### src/rtl/permutation_sequencer.sv
// rtl/permutation_sequencer.sv - Ascon permutation state register, round counter and p12/p6 sequencing FSM.
// Optional macro PERM_ABORT_EN adds abort_i to cancel a running permutation.
module permutation_sequencer #(
  parameter int NB_ROUNDS_A = 12,
  parameter int NB_ROUNDS_B = 6
) (
  input  logic         clock_i,
  input  logic         resetb_i,
  input  logic         start_i,
  input  logic         mode_i,
`ifdef PERM_ABORT_EN
  input  logic         abort_i,
`endif
  input  logic [319:0] state_i,
  input  logic [319:0] diff_i,
  output logic [319:0] state_o,
  output logic [3:0]   round_o,
  output logic         busy_o,
  output logic         done_o
);

  localparam logic [3:0] FIRST_A = 4'd0;
  localparam logic [3:0] FIRST_B = 4'(NB_ROUNDS_A - NB_ROUNDS_B);
  localparam logic [3:0] LAST    = 4'(NB_ROUNDS_A - 1);

  typedef enum logic {S_IDLE, S_RUN} fsm_e;

  fsm_e         fsm_q;
  logic [319:0] state_q;
  logic [3:0]   round_q;
  logic [3:0]   round_d;
  logic         done_q;
  logic         abort_w;

`ifdef PERM_ABORT_EN
  assign abort_w = abort_i;
`else
  assign abort_w = 1'b0;
`endif

  assign round_d = round_q + 4'd1;

  // The diffusion result is captured on every RUN edge, including the abort
  // edge, so an aborted run leaves the last completed round in state_q.
  always_ff @(posedge clock_i) begin
    if (!resetb_i) begin
      fsm_q   <= S_IDLE;
      state_q <= '0;
      round_q <= '0;
      done_q  <= 1'b0;
    end else begin
      done_q <= 1'b0;
      case (fsm_q)
        S_IDLE: begin
          if (start_i) begin
            state_q <= state_i;
            round_q <= mode_i ? FIRST_B : FIRST_A;
            fsm_q   <= S_RUN;
          end
        end
        S_RUN: begin
          state_q <= diff_i;
          if (abort_w) begin
            round_q <= '0;
            fsm_q   <= S_IDLE;
          end else if (round_q == LAST) begin
            round_q <= '0;
            fsm_q   <= S_IDLE;
            done_q  <= 1'b1;
          end else begin
            round_q <= round_d;
          end
        end
        default: fsm_q <= S_IDLE;
      endcase
    end
  end

  assign state_o = state_q;
  assign round_o = round_q;
  assign busy_o  = (fsm_q == S_RUN);
  assign done_o  = done_q;

endmodule

### config.mk
export PLATFORM = asap7
export DESIGN_NAME = permutation_sequencer
export DESIGN_NICKNAME = d
export VERILOG_FILES = /design/src/rtl/permutation_sequencer.sv
export SDC_FILE = /design/constraint.sdc
export NUM_CORES = 1
export LEC_CHECK = 0
export ABC_AREA = 1
export BUFFER_PORTS_ARGS = -buffer_cell BUFx2_ASAP7_75t_R
export CORE_AREA = 1.5 1.5 31.8 32
export CORNER = TC
export CTS_BUF_LIST = BUFx8_ASAP7_75t_R
export DETAILED_ROUTE_END_ITERATION = 8
export DIE_AREA = 0 0 33.3 33.5
export PLACE_DENSITY_LB_ADDON = 0.1
export RECOVER_POWER = 25
export SLEW_MARGIN = 10
export SYNTH_ARGS = -nofsm -noshare
export SYNTH_HDL_FRONTEND = slang
export SYNTH_SLANG_ARGS = --single-unit
### constraint.sdc
# times in ps, capacitances in fF
create_clock -name clock_i -period 250 [get_ports clock_i]
set_clock_uncertainty 20 [all_clocks]
set_input_delay 25 -clock clock_i [delete_from_list [all_inputs] [get_ports clock_i]]
set_output_delay 25 -clock clock_i [all_outputs]
set_load 0.5 [all_outputs]
# After elaboration in Yosys (flattened, before gate mapping)
# Index checks and enable logic that the tools add are counted.
[totals]
ff_bits = 326
in_bits = 644
elab_cells = 19
[op_classes]
n_addsub = 1
eq_ne = 2
n_mux = 10
bitwise = 1
reduce_logical = 1
[op_table]
columns = ["operator", "count"]
rows = [
  ["$pmux W320 S2", 1],
  ["$mux W320", 1],
  ["$mux W4", 2],
  ["$pmux W4 S2", 1],
  ["$add A4 B1 Y4 const B", 1],
  ["$eq A4 B4 Y1 const B", 1],
  ["$mux W1", 3],
  ["$mux W3", 1],
  ["$ne A2 B2 Y1 const B", 1],
  ["$pmux W1 S2", 1],
  ["$reduce_and A2 Y1", 1],
  ["$not A1 Y1", 1],
]

# Logic depth before layout (Yosys ltp)
[logic_depth]
ltp_word = 3
ltp_mapped = 7
depth_no_buf = 5

# Worst setup path before layout
# Ideal clock, no wire load.
[synth_timing]
path_type = "register to register"
startpoint = "reg fsm_q (netlist: busy_o)"
endpoint = "reg state_q[101] (netlist: state_o[101])"
setup_ps = 21.5
t_arrival_ps = 185.0
required_ps = 208.5
setup_slack_ps = 23.5
path_stages_with_launch = 8
n_path_buf = 4
period_less_slack_ps = 226.5
cell_sequence = "DFFHQNx1 > BUFx6f > AND2x4 > BUFx12f > BUFx12f > BUFx12f > AOI22x1 > AOI21x1"
[synth_via]
elab_chain_len = 2
elab_cells_between_ends = 3
cone_classes = "eq/ne (1); mux (1); bitwise (1)"
[synth_rtl]
columns = ["element", "line", "text"]
rows = [
  ["start, declared", "28", "fsm_e fsm_q;"],
  ["start signal, assigned", "47", "fsm_q <= S_IDLE;"],
  ["start signal, assigned", "58", "fsm_q <= S_RUN;"],
  ["start signal, assigned", "65", "fsm_q <= S_IDLE;"],
  ["$not A1 Y1", "--", ""],
  ["$pmux W320 S2 or $ne A2 B2 Y1 (tied branches)", "--", ""],
  ["end signal, assigned", "56", "state_q <= state_i;"],
  ["end signal, assigned", "62", "state_q <= diff_i;"],
  ["end, declared", "29", "logic [319:0] state_q;"],
]
# Parallel ways exist; a longest one is shown, timed or not.
# A chain may end at the register's enable or synchronous reset.

# Final worst setup path
[layout_timing]
startpoint = "reg fsm_q (netlist: busy_o)"
endpoint = "reg state_q[95] (netlist: state_o[95])"
# The elaborated chain is that of the path after synthesis.

==> flow_summary_export.csv <==
group,metric,value,unit
route,drc,0,
critical_path,cp-start-kind,"flop",
placement,numPortBuffers,969,
layout,fill_cells,4678,
layout,regArea,95.1,um2
yosys,ys_ff_latch,326,
yosys,synthCells,1782,
timing,finalMaxSlewViolations,0,
critical_path,rr_startpoint,"busy_o$_SDFF_PN0_",
cts,numCtsBuffers,45,
yosys,ys_seq_area_frac,0.392,
floorplanning,fp.dieW,33.3,um
yosys,ys.flop_type,"DFFHQNx1",
timing,fin_setup_tns,-4161,ps
yosys,ys_top_cells_by_count,"INVx1, DFFHQNx1, AOI21x1, NAND2x1, AOI22x1",
timing,finalHoldViolCount,320,
cts,cts.htree.levels,2,
floorplanning,io_pins,970,
route,routedWlPerCell,2.53,um
yosys,synth_top_area_cell,"DFFHQNx1",
floorplanning,start_util,0.265,
power_and_ir_drop,power,4730,uW
yosys,yosysUniqueCellTypes,23,
critical_path,worstPathArrival,349,ps
cts,cts_tree,"done",
power_and_ir_drop,internal-power,3330,uW
critical_path,endpoint_kind,"flop",
layout,drive_gt1_frac,0.610,
power_and_ir_drop,vdd_drop_max,0.00437,V
power_and_ir_drop,pwr-share-seq,0.368,
yosys,yosysTopAreaCellShare,0.392,
floorplanning,num_rows,112,
yosys,syn_nets,2426,
run,cap_violations,0,
power_and_ir_drop,p_leak,0.398,uW
power_and_ir_drop,power.density,10700,nW/um2
global_routing,grt_overflow,0,
layout,multiInputGateArea,115,um2
critical_path,startpoint,"busy_o$_SDFF_PN0_",
yosys,yosys-top-cells-area,"DFFHQNx1, AOI22x1, AOI21x1, NAND2x1, INVx1",
cts,clk-insertion-delay-late,86,ps
floorplanning,die_area,1120,um2
yosys,syn_area,242,um2
power_and_ir_drop,p_sw_frac,0.296,
route,dr_total_vias,27800,
route,drt_iter0_drc,289,
timing,worstMarginPinSlew,129,ps
timing,post-route-period-util,1.17,
timing,max_freq,3420,MHz
route,totalWireLength,11400,um
critical_path,crit_fanout,18,
cts,clkSinkCount,326,
critical_path,cp_cell_sequence,"BUFx3, INVx11, BUFx6f, BUFx16f, BUFx24, AOI22x1, AOI21x1",
placement,gp_congestion,0.610,
timing,fin_hold_ws,-25.9,ps
power_and_ir_drop,p_sw,1400,uW
critical_path,max_stage_delay,55,ps
critical_path,ff2ff_path_depth,7,
timing,setup_ws,-42.7,ps
global_routing,grt_start_max_net_pins,41,
status,status,"finished, violations left",
yosys,ys_warn_count,1,
cts,clk_path_buf_depth,3,
yosys,ys_async_sr_fraction,0,
route,avgViaCountPerCell,6.20,
placement,dp_hpwl,8210,um
global_routing,grt_pass1_wl,14600,um
layout,nNetsFinal,4823,
power_and_ir_drop,p_clk_frac,0.293,
layout,diodes,0,
cts,clk_pin_slew,16,ps
timing,fin_crit,293,ps
cts,clock-root-buffer,"BUFx8",
floorplanning,die_h,33.5,um
timing,maxSlewHeadroom,0.598,
route,dr.pass1.iters,4,
floorplanning,coreArea,914,um2
critical_path,slowest_stage,"DFFHQNx1",
layout,area_growth,82.4,%
global_routing,grt_use_total,0.108,
route,postRouteAntennaNets,0,
critical_path,path_class,"flop to flop",
critical_path,rrSetupSlack,-43,ps
status,violations,"hold timing, setup timing",
hold_path,min_from,"state_i[152]",
global_routing,first_global_vias,23100,
power_and_ir_drop,p_comb_frac,0.340,
yosys,syn_avg_cell_area,0.136,um2
critical_path,cp.required,307,ps
hold_path,worstHoldPathType,"primary input to flop",
timing,rsz0062_at_grt,"true",
hold_path,whs_path_depth,5,
timing,setup_viol,251,
yosys,yosysMostFrequentCell,"INVx1",
==> cell usage in the layout (no fill, tap or decap), types with 2 or more instances in the layout <==
master	count
BUFx12f	38
OAI21x1	3
INVx6	2
AOI21x1	323
INVx8	2
DFFHQNx1	326
AOI22x1	321
INVx11	2
BUFx2	2338
BUFx24	5
NAND2x1	320
NAND2x2	3
BUFx10	2
BUFx6f	58
BUFx3	33
BUFx16f	7
BUFx4f	4
OA21x2	3
BUFx8	57
INVx1	341
BUFx4	2
INVx3	2
NOR2x1	5
INVx2	3
==> worst max-delay path, delay by kind of cell (launching register included) <==
family | cells | cell delay [ps]
buf+inv | 5 | 136
compound gates | 2 | 31
flops | 1 | 55
==> area by class of cell <==
cell class / instances / area share
Clock inverter: 19 / 0.00205
Timing Repair Buffer: 2487 / 0.447
Sequential cell: 326 / 0.215
Clock buffer: 57 / 0.0226
Tap cell: 281 / 0.0185
Timing Repair inverter: 4 / 0.00129
Multi-Input combinational cell: 985 / 0.260
Inverter: 330 / 0.0337
==> power groups by stage <==
stage,Clock (uW),Combinational [uW],Sequential (uW)
2_1_floorplan,0,676,1780
3_3_place_gp,0,1110,1790
3_5_place_dp,0,1120,1790
4_1_cts,1410,1360,1740
5_1_grt,1460,1680,1740
6_report,1380,1610,1740
==> path summary, 6_finish.rpt <==
path | end
worst max-delay path | state_o[95]$_SDFFE_PN0P_
worst min-delay path | state_o[152]$_SDFFE_PN0P_
worst max register to register | state_o[95]$_SDFFE_PN0P_
worst min register to register | state_o[166]$_SDFFE_PN0P_
==> through the flow <==
stage | utilization | instance area [um2] | setup WS, ps | std cells | hold WS [ps]
global route | 0.483 | 442 | -59.4 | 4489 | -32.7
global placement | 0.347 | 317 | -1.85 | 2981 | 29.6
CTS | 0.417 | 381 | -28.8 | 3706 | -69.5
floorplan | - | 242 | 23.5 | 1782 | 8.09
finish | 0.483 | 442 | -42.7 | 4489 | -25.9
detailed placement | 0.347 | 317 | -5.08 | 2981 | 30.2
==> registers in the layout (all words and copies together), names as in the netlist <==
register,flops
state_o,320
round_o,4
busy_o,1
done_o,1
==> per-layer routing <==
layer / GRT usage / wire [um] / up-vias
M7: 0 / 0 / -
M6: 0 / 2 / 0
M5: 0.0655 / 946 / 6
M4: 0.0695 / 1630 / 675
M3: 0.189 / 5020 / 2169
M2: 0.215 / 3750 / 14300
M1: - / - / 10700
==> repair_timing <==
action | in CTS | in global routing
pin swaps | 6 | 5
endpoints found under the setup margin | 165 | 328
resized for setup | 69 | 41
setup buffers | 14 | 21
endpoints found under the hold margin | 325 | 325
hold buffers | 619 | 749
cloned | 16 | 13
==> logic make-up after synthesis <==
kind of cell,Yosys count,synth area share
XOR/XNOR,1,0.000662
AO/OA/AOI/OAI,651,0.352
buffers and inverters,472,0.134
flip-flops,326,0.392
AND/OR/NAND/NOR,332,0.121
Note: power is estimated with default switching activity, not from simulation.
